**src/rtl/led_decoder_arbiter.sv**
```systemverilog
// led_decoder_arbiter: round-robin owner selection and hold/blank sequencing for a shared 3-to-8 LED decoder
module led_decoder_arbiter #(
  parameter int N_REQ = 4,
  parameter int HOLD_CYCLES = 8
) (
  input  logic                 clk,
  input  logic                 rst,
  input  logic [N_REQ-1:0]     req,
  input  logic [3*N_REQ-1:0]   req_idx,
  output logic [N_REQ-1:0]     grant,
  output logic [N_REQ-1:0]     done,
  output logic [2:0]           switch,
  output logic [2:0]           enable,
  output logic                 busy
);
  localparam int CW = HOLD_CYCLES > 1 ? $clog2(HOLD_CYCLES) : 1;
  localparam int PW = $clog2(N_REQ);
  typedef enum logic [1:0] {IDLE, HOLD, RELEASE} state_t;
  state_t r_state;
  logic [CW-1:0] r_cnt;
  logic [PW-1:0] r_ptr, r_k, w_k;
  logic [N_REQ-1:0] r_grant, r_done;
  logic [2:0] r_switch, r_enable;
  logic r_busy, w_found;
  assign grant = r_grant;
  assign done = r_done;
  assign switch = r_switch;
  assign enable = r_enable;
  assign busy = r_busy;
  always_comb begin
    w_found = 1'b0;
    w_k = '0;
    for (int i = 0; i < N_REQ; i++)
      if (!w_found && req[(int'(r_ptr) + i) % N_REQ]) begin
        w_found = 1'b1;
        w_k = PW'((int'(r_ptr) + i) % N_REQ);
      end
  end
  always_ff @(posedge clk) begin
    if (rst) begin
      r_state <= IDLE;
      r_cnt <= '0;
      r_ptr <= '0;
      r_k <= '0;
      r_grant <= '0;
      r_done <= '0;
      r_switch <= '0;
      r_enable <= '0;
      r_busy <= 1'b0;
    end else begin
      case (r_state)
        IDLE: begin
          r_done <= '0;
          if (w_found) begin
            r_state <= HOLD;
            r_k <= w_k;
            r_switch <= req_idx[3*int'(w_k) +: 3];
            r_grant <= N_REQ'(1) << w_k;
            r_enable <= 3'b100;
            r_cnt <= CW'(HOLD_CYCLES - 1);
            r_ptr <= w_k == PW'(N_REQ - 1) ? '0 : w_k + 1'b1;
            r_busy <= 1'b1;
          end
        end
        HOLD: begin
          if (!req[r_k] || r_cnt == '0) begin
            r_state <= RELEASE;
            r_done <= req[r_k] ? r_grant : '0;
            r_grant <= '0;
            r_enable <= 3'b000;
          end else begin
            r_cnt <= r_cnt - 1'b1;
          end
        end
        RELEASE: begin
          r_state <= IDLE;
          r_done <= '0;
          r_busy <= 1'b0;
        end
        default: r_state <= IDLE;
      endcase
    end
  end
endmodule

```
**config.mk**
```make
export PLATFORM = asap7
export DESIGN_NAME = led_decoder_arbiter
export DESIGN_NICKNAME = d
export VERILOG_FILES = /design/src/rtl/led_decoder_arbiter.sv
export SDC_FILE = /design/constraint.sdc
export NUM_CORES = 1
export LEC_CHECK = 0
export ABC_AREA = 1
export BUFFER_PORTS_ARGS = -buffer_cell BUFx2_ASAP7_75t_R
export CAP_MARGIN = 40
export CORE_MARGIN = 2
export CORE_UTILIZATION = 51
export CORNER = BC
export CTS_CLUSTER_DIAMETER = 8
export DETAILED_ROUTE_END_ITERATION = 8
export PLACE_DENSITY_LB_ADDON = 0.08
export SLEW_MARGIN = 30
export SYNTH_ARGS = -nofsm -noshare
export SYNTH_HDL_FRONTEND = slang
export SYNTH_SLANG_ARGS = --single-unit
```
**constraint.sdc**
```tcl
# times in ps, capacitances in fF
create_clock -name clk -period 217 [get_ports clk]
set_input_delay 10.85 -clock clk [delete_from_list [all_inputs] [get_ports clk]]
set_output_delay 10.85 -clock clk [all_outputs]
set_load 1 [all_outputs]
```
**asap7_excerpts/config.mk**
```make
# From asap7/config.mk (excerpt)
# The design's config.mk overrides what is set with ?=.
export DONT_USE_CELLS          = *x1p*_ASAP7* *xp*_ASAP7*
export DONT_USE_CELLS          += SDF* ICG*
export PLACE_DENSITY ?= 0.60
export MIN_ROUTING_LAYER       ?= M2
export MIN_CLK_ROUTING_LAYER   ?= M4
export MAX_ROUTING_LAYER       ?= M7
```
**asap7_excerpts/tech.lef**
```lef
# From asap7/lef/asap7_tech_1x_201209.lef (excerpt)
LAYER M2
  TYPE ROUTING ;
  DIRECTION HORIZONTAL ;
  WIDTH 0.018 ;
  PITCH 0.045 0.036 ;
END M2
LAYER M3
  TYPE ROUTING ;
  DIRECTION VERTICAL ;
  PITCH 0.036 ;
  WIDTH 0.018 ;
END M3
LAYER M4
  TYPE ROUTING ;
  DIRECTION HORIZONTAL ;
  PITCH 0.048 ;
  WIDTH 0.024 ;
END M4
LAYER M5
  TYPE ROUTING ;
  DIRECTION VERTICAL ;
  PITCH 0.048 ;
  WIDTH 0.024 ;
END M5
LAYER M6
  TYPE ROUTING ;
  DIRECTION HORIZONTAL ;
  PITCH 0.064 ;
  WIDTH 0.032 ;
END M6
LAYER M7
  TYPE ROUTING ;
  DIRECTION VERTICAL ;
  PITCH 0.064 ;
  WIDTH 0.032 ;
  TYPE ROUTING ;
  DIRECTION VERTICAL ;
END M7
# From asap7/lef/asap7sc7p5t_28_R_1x_220121a.lef (excerpt)
SITE asap7sc7p5t
  CLASS CORE ;
  SIZE 0.054 BY 0.270 ;
END asap7sc7p5t
```
**asap7_excerpts/setRC.tcl**
```tcl
# From asap7/setRC.tcl (excerpt)
# Resistance in kohm and capacitance in fF, per um of wire. Final timing uses extracted values instead.
set_layer_rc -layer M2 -resistance 4.62311E-02 -capacitance 1.84542E-01
set_layer_rc -layer M3 -resistance 3.63251E-02 -capacitance 1.53955E-01
set_layer_rc -layer M4 -resistance 2.03083E-02 -capacitance 1.89434E-01
set_layer_rc -layer M5 -resistance 1.93005E-02 -capacitance 1.71593E-01
set_layer_rc -layer M6 -resistance 1.18619E-02 -capacitance 1.76146E-01
set_layer_rc -layer M7 -resistance 1.25311E-02 -capacitance 1.47030E-01
set_wire_rc -signal -resistance 3.23151E-02 -capacitance 1.73323E-01
set_wire_rc -clock -resistance 5.13971E-02 -capacitance 1.44549E-01
```
**asap7_excerpts/cells.lib**
```liberty
/* An excerpt, not the whole library; the values are those that the flow read. Cells: for some kinds
   of gate, the type with the most instances after synthesis. Some cells of the worst setup path
   after synthesis are included. Delay tables are given for some arcs of that path. Units and
   nominal conditions, the same in each file, are given once. Everything else is left out. */
/* asap7/lib/NLDM/asap7sc7p5t_AO_RVT_FF_nldm_211120.lib.gz */
library (asap7sc7p5t_AO_RVT_FF_nldm_211120) {
  delay_model : table_lookup;
  capacitive_load_unit (1,ff);
  leakage_power_unit : "1pW";
  time_unit : "1ps";
  voltage_unit : "1V";
  nom_temperature : 0;
  nom_voltage : 0.77;
  operating_conditions (PVT_0P77V_0C) {
    process : 1;
    temperature : 0;
    voltage : 0.77;
  }
  cell (AOI21x1_ASAP7_75t_R) {
    area : 0.11664;
    leakage_power () {
      value : 80.7926;
    }
    pin (Y) {
      direction : output;
      function : "(!A1 * !B) + (!A2 * !B)";
      max_capacitance : 23.04;
    }
    pin (A1) {
      direction : input;
      capacitance : 1.23979;
      rise_capacitance : 1.22328;
      fall_capacitance : 1.23979;
    }
    pin (A2) {
      direction : input;
      capacitance : 1.08977;
      rise_capacitance : 1.08884;
      fall_capacitance : 1.08977;
    }
    pin (B) {
      direction : input;
      capacitance : 1.24162;
      rise_capacitance : 1.24162;
      fall_capacitance : 1.23913;
    }
  }
}
/* asap7/lib/NLDM/asap7sc7p5t_INVBUF_RVT_FF_nldm_220122.lib.gz */
library (asap7sc7p5t_INVBUF_RVT_FF_nldm_211120) {
  lu_table_template (delay_template_7x7_x1) {
    variable_1 : input_net_transition;
    variable_2 : total_output_net_capacitance;
  }
  cell (INVx1_ASAP7_75t_R) {
    area : 0.04374;
    leakage_power () {
      value : 32.6162;
    }
    pin (Y) {
      direction : output;
      function : "!A";
      max_capacitance : 46.08;
      timing () {
        related_pin : "A";
        timing_sense : negative_unate;
        timing_type : combinational;
        cell_fall (delay_template_7x7_x1) {
          index_1 ("5, 10, 20, 40, 80, 160, 320");
          index_2 ("0.72, 1.44, 2.88, 5.76, 11.52, 23.04, 46.08");
          values ( \
            "4.69356, 6.37879, 9.72935, 16.3992, 29.7051, 56.2699, 109.458", \
            "5.91043, 7.93671, 11.3697, 17.9746, 31.2557, 57.8164, 110.967", \
            "7.4414, 10.1602, 14.3589, 21.2492, 34.4354, 61.0358, 114.182", \
            "9.35102, 13.0167, 18.6943, 27.2499, 40.9069, 67.4718, 120.526", \
            "11.6061, 16.525, 24.021, 35.6269, 53.035, 80.1167, 133.667", \
            "14.0438, 20.6049, 30.6629, 45.8437, 69.4384, 104.651, 159.314", \
            "15.9662, 24.7547, 38.2493, 58.9832, 90.5531, 137.12, 207.424" \
          );
        }
      }
    }
    pin (A) {
      direction : input;
      capacitance : 0.683716;
      rise_capacitance : 0.683678;
      fall_capacitance : 0.683716;
    }
  }
}
/* asap7/lib/NLDM/asap7sc7p5t_SIMPLE_RVT_FF_nldm_211120.lib.gz */
library (asap7sc7p5t_SIMPLE_RVT_FF_nldm_250407) {
  lu_table_template (delay_template_7x7) {
    variable_1 : input_net_transition;
    variable_2 : total_output_net_capacitance;
  }
  cell (NAND2x1_ASAP7_75t_R) {
    area : 0.08748;
    cell_leakage_power : 73.0228;
    leakage_power () {
      value : 73.0228;
    }
    pin (Y) {
      direction : output;
      function : "(!A) + (!B)";
      max_capacitance : 46.08;
    }
    pin (A) {
      direction : input;
      capacitance : 1.07898;
      rise_capacitance : 1.07898;
      fall_capacitance : 1.04531;
    }
    pin (B) {
      direction : input;
      capacitance : 1.08055;
      rise_capacitance : 1.07894;
      fall_capacitance : 1.08055;
    }
  }
  cell (NOR2x2_ASAP7_75t_R) {
    area : 0.1458;
    pin (Y) {
      direction : output;
      function : "(!A * !B)";
      max_capacitance : 92.16;
      timing () {
        related_pin : "A";
        timing_sense : negative_unate;
        timing_type : combinational;
        cell_fall (delay_template_7x7) {
          index_1 ("5, 10, 20, 40, 80, 160, 320");
          index_2 ("1.44, 2.88, 5.76, 11.52, 23.04, 46.08, 92.16");
          values ( \
            "6.93264, 8.73211, 12.1946, 18.9811, 32.4361, 59.2911, 112.931", \
            "8.44666, 10.2645, 13.7471, 20.5541, 34.041, 60.8854, 114.546", \
            "10.7156, 13.02, 16.8879, 23.7455, 37.2477, 64.1424, 117.774", \
            "13.7775, 16.8085, 21.8272, 29.9906, 43.7167, 70.5953, 124.258", \
            "17.9366, 21.8517, 28.4557, 39.1611, 55.9979, 83.5882, 137.283", \
            "23.6692, 28.6913, 37.2894, 51.4539, 73.5418, 107.884, 163.325", \
            "31.7071, 38.2692, 49.5177, 67.7089, 96.9505, 142.348, 211.687" \
          );
        }
      }
    }
    pin (A) {
      direction : input;
      capacitance : 2.10831;
      rise_capacitance : 2.03878;
      fall_capacitance : 2.10831;
    }
    pin (B) {
      direction : input;
      capacitance : 2.22658;
      rise_capacitance : 2.22658;
      fall_capacitance : 2.22236;
    }
  }
}
/* asap7/lib/NLDM/asap7sc7p5t_SEQ_RVT_FF_nldm_220123.lib */
library (asap7sc7p5t_SEQ_RVT_FF_nldm_220123) {
  cell (DFFHQNx1_ASAP7_75t_R) {
    area : 0.2916;
    leakage_power () {
      value : 150.698;
    }
    pin (QN) {
      direction : output;
      function : "IQN";
      max_capacitance : 46.08;
    }
    pin (CLK) {
      direction : input;
      capacitance : 0.52201;
      rise_capacitance : 0.517449;
      fall_capacitance : 0.52201;
    }
    pin (D) {
      direction : input;
      capacitance : 0.62135;
      rise_capacitance : 0.62135;
      fall_capacitance : 0.619256;
    }
    ff (IQN,IQNN) {
      clocked_on : "CLK";
      next_state : "!D";
    }
  }
}
```
; ---- The excerpt's cells in the synthesized netlist
[synth_cell_usage]
columns = lib_cell, count, area_um2
row1 = NAND2x1, 33, 2.887
row2 = INVx1, 31, 1.356
row3 = AOI21x1, 26, 3.033
row4 = DFFHQNx1, 22, 6.415
row5 = NOR2x2, 6, 0.875
row6 = other types (23), 99, 10.264
row7 = total, 217, 24.830

; ---- Slew, load and delay along the worst setup path after synthesis
; No wires, ideal clock.
[synth_launch]
path_kind = register to register
launch_clock_arrival_ps = 0.0
[synth_path_arcs]
columns = lib_cell, arc, edges, in_slew_ps, fanout, load_cap_fF, cell_delay_ps
row1 = DFFHQNx1, CLK -> QN, rise -> rise, 0.0, 1, 1.33, 35.1
row2 = BUFx6f, A -> Y, rise -> rise, 16.7, 5, 8.34, 17.5
row3 = BUFx12f, A -> Y, rise -> rise, 11.9, 10, 15.24, 16.7
row4 = NAND2x2, A -> Y, rise -> fall, 12.6, 1, 1.05, 6.3
row5 = NAND2x1, A -> Y, fall -> rise, 6.2, 3, 2.82, 13.9
row6 = INVx1, A -> Y, rise -> fall, 21.8, 1, 1.05, 8.9
row7 = NAND2x1, A -> Y, fall -> rise, 10.5, 1, 1.08, 10.6
row8 = NAND2x1, B -> Y, rise -> fall, 12.4, 2, 1.67, 9.0
row9 = NOR2x1, B -> Y, fall -> rise, 11.8, 1, 2.04, 11.5
row10 = NOR2x2, A -> Y, rise -> fall, 16.2, 7, 8.70, 19.2
row11 = NOR2x2, B -> Y, fall -> rise, 27.1, 4, 4.11, 15.3
row12 = INVx2, A -> Y, rise -> fall, 20.1, 2, 1.72, 7.6
row13 = NOR2x1, B -> Y, fall -> rise, 8.9, 2, 2.13, 10.9
row14 = NOR2x1, A -> Y, rise -> fall, 18.9, 1, 1.09, 11.7
row15 = AOI21x1, A2 -> Y, fall -> rise, 12.6, 1, 0.62, 8.9
[synth_path_end]
t_arrival_ps = 202.9
t_required_ps = 201.7
setup_slack_ps = -1.3

==> impl_metrics.env <==
export IMPL_rsz0062_at_grt="yes"
export IMPL_critPathRequiredTime_ps=242
export IMPL_start_util_pct=53.22
export IMPL_drtPass1Iterations=2
export IMPL_cp_slowest_cell="DFFHQNx1"
export IMPL_cts_htree_levels=1
export IMPL_clockPowerShare_pct=5.2
export IMPL_stdcell_area_um2=32.79
export IMPL_fin_ws_ps=-4.842
export IMPL_dp_cells=315
export IMPL_cap_violations=0
export IMPL_grt_max_degree=13
export IMPL_syn_area_um2=24.83
export IMPL_synth_area_leaders="DFFHQNx1 (26%), AOI21x1 (12%), NAND2x1 (12%)"
export IMPL_drive_gt1_share_pct=43.66
export IMPL_fin_util_pct=70.28
export IMPL_busiest_layer="M3"
export IMPL_hp_class="input pin to register"
export IMPL_violations="setup timing"
export IMPL_slew_violations=0
export IMPL_path_cells="BUFx6f, INVx6, NOR2x2, NOR2x1, BUFx3, NOR2x2, NAND2x2, AND3x4, INVx4, BUFx6f, OR3x1, AOI21x1"
export IMPL_hold_start="req_idx[1]"
export IMPL_async_flop_share_pct=0
export IMPL_fmax_ghz=4.508
export IMPL_cts_tree="built"
export IMPL_grt_ovfl_total=0
export IMPL_hpwl_um=390.3
export IMPL_postPlaceCellArea_um2=30.25
export IMPL_path_clk_slew_ps=29
export IMPL_crit_path_start="r_ptr[0]$_SDFFE_PP0P_"
export IMPL_areaGrowthSynthToFinish_pct=32.06
export IMPL_worst_pin_slew_ps=52.33
export IMPL_core_area_um2=46.66
export IMPL_rows=25
export IMPL_path_max_fanout=6
export IMPL_die_y_um=10.98
export IMPL_fin_cells=334
export IMPL_synth_avg_cell_area_um2=0.1144
export IMPL_cts_buffers=3
export IMPL_wl_per_cell_um=1.431
export IMPL_end_kind="register"
export IMPL_insertion_delay_ps=36
export IMPL_clockBufferDepth=2
export IMPL_p_total_mw=1.485
export IMPL_cts_sinks=22
export IMPL_p_sw_share_pct=47.57
export IMPL_diodes=0
export IMPL_power_density_nw_per_um2=45290
export IMPL_synth_top_flop_cell="DFFHQNx1"
export IMPL_hold_viol=0
export IMPL_min_period_over_period_pct=102.2
export IMPL_num_fill_cells=292
export IMPL_grt_pass1_wl_um=809
export IMPL_die_w_um=10.98
export IMPL_start_kind="register"
export IMPL_synth_warning_count=1
export IMPL_path_delay_family="simple AND/OR/NAND/NOR gates"
export IMPL_power_leakage_nw=20.79
export IMPL_clockRootBuffer="BUFx2"
export IMPL_r2r_start="r_ptr[0]$_SDFFE_PP0P_"
export IMPL_gp_congestion=0.5260
export IMPL_setup_viol=7
export IMPL_drtIter0Drc=27
export IMPL_wl_m3_um=241
export IMPL_syn_inst=217
export IMPL_m2_usage_pct=9.853
export IMPL_antenna_left=0
export IMPL_dieArea_um2=120.5
export IMPL_synth_top_cell_by_area="DFFHQNx1"
export IMPL_relSlewSlack_pct=83.65
export IMPL_comb_power_share_pct=74.7
export IMPL_status="finished with violations"
export IMPL_peakVddDrop_mv=8.910
export IMPL_wl_m4_um=25
export IMPL_synth_most_common_cell="NAND2x1"
export IMPL_routed_via_count=1881
export IMPL_clock_skew_ps=3.457
export IMPL_critPathBufInv=5
export IMPL_fin_setup_tns_ps=-28.15
export IMPL_dp_slack_ps=-6.250
export IMPL_ys_ff_latch=22
export IMPL_route_detailed_drc=0
export IMPL_p_seq_share_pct=20.0
export IMPL_synthDistinctLibCells=28
export IMPL_io_buffer_count=30
export IMPL_hold_slack_ps=1.171
export IMPL_period_needed_ps=221.8
export IMPL_arrival_ps=247
export IMPL_routed_wl_um=478
export IMPL_wl_m2_um=185
export IMPL_multi_input_area_um2=16.64
export IMPL_path_class="register to register"
export IMPL_ff_latch_area_um2=6.415
export IMPL_yosysTopAreaCellShare_pct=25.84
export IMPL_grt_usage_pct=5.020
export IMPL_yosysSeqAreaShare_pct=25.84
export IMPL_intPower_mw=0.7787
export IMPL_synthTopCellsByCount="NAND2x1 (33), INVx1 (31), AOI21x1 (26)"
export IMPL_grt_use_m4_pct=1.312
export IMPL_viasPerCell=5.632
export IMPL_boundaryPins=33
export IMPL_gr_usage_m3_pct=10.82
export IMPL_switchingPower_mw=0.7065
export IMPL_slowest_delay_ps=44
export IMPL_grt_pass1_vias=1824
export IMPL_final_nets=303
-- layout make-up --
cell class,count,share of cell area [%]
flip-flops and latches,22,19.56
well taps,50,4.446
multi-input cells,151,50.73
repair buffers,70,18.67
inverters,35,5.291
clock buffers,4,1.023
tie cells,2,0.2668
-- flip-flops by register name, summed over array words and instances (netlist names) --
| register | flops |
|---|---|
| r_ptr | 2 |
| r_cnt | 3 |
| busy | 1 |
| r_state | 2 |
| done | 4 |
| enable | 1 |
| switch | 3 |
| r_k | 2 |
| grant | 4 |
-- kinds of logic after synthesis --
kind of cell    share of synthesized area [%]
xor+xnor                                1.292
flops                                   25.84
compound gates                          29.42
simple gates                            33.24
buf+inv                                 10.04
other cells                            0.1762
-- placed cells by master (no fill, tap or decap), types with 2 or more instances in the layout --
cell type	Yosys	layout
NAND2x2	6	14
BUFx3	2	17
NOR2x2	6	7
INVx2	3	6
OR2x2	3	3
INVx1	31	27
BUFx4f	0	2
NOR2x1	18	17
AND3x1	3	3
BUFx6f	1	10
OAI21x1	20	20
TIELOx1	1	2
DFFHQNx1	22	22
BUFx2	4	45
AND2x2	7	7
AO21x1	15	15
OA21x2	5	5
AOI21x1	26	26
NAND2x1	33	25
-- path summary, 6_finish.rpt --
path / to / slack [ps] / cells past startpoint
worst min-delay path: switch[1]$_SDFFE_PP0P_ / 1 / 5
worst min register to register: done[0]$_SDFFE_PP0P_ / 37 / 1
worst max register to register: grant[3]$_SDFFE_PP0P_ / -5 / 12
worst max-delay path: grant[3]$_SDFFE_PP0P_ / -5 / 12
-- per-layer routing --
layer / vias up / share of wire, %
M3: 55 / 50
M4: 24 / 5.2
M2: 986 / 39
M1: 814 / -
M7: - / 0
M6: 0 / 0
M5: 2 / 5.4
-- power groups by stage --
stage / combinational, mW / sequential (mW) / clock [mW]
2_1_floorplan: 0.811 / 0.296 / 0
3_3_place_gp: 1.03 / 0.304 / 0
3_5_place_dp: 1.03 / 0.304 / 0
4_1_cts: 1.09 / 0.298 / 0.0795
5_1_grt: 1.16 / 0.302 / 0.0836
6_report: 1.11 / 0.298 / 0.0778
-- repair_timing --
action	CTS	global route
setup endpoints to repair	10	12
gates resized for setup	19	4
setup buffers	2	1
gates cloned	0	0
pin swaps	19	12
endpoints found under the hold margin	10	2
hold buffers	8	4
-- worst register-to-register path: cells and delay by family (launching register included) --
| kind | cells | stage delay [ps] |
|---|---|---|
| buf+inv | 5 | 70 |
| compound gates | 1 | 8 |
| simple gates | 6 | 88 |
| flops | 1 | 44 |
Note: power is estimated with default switching activity, not from simulation.
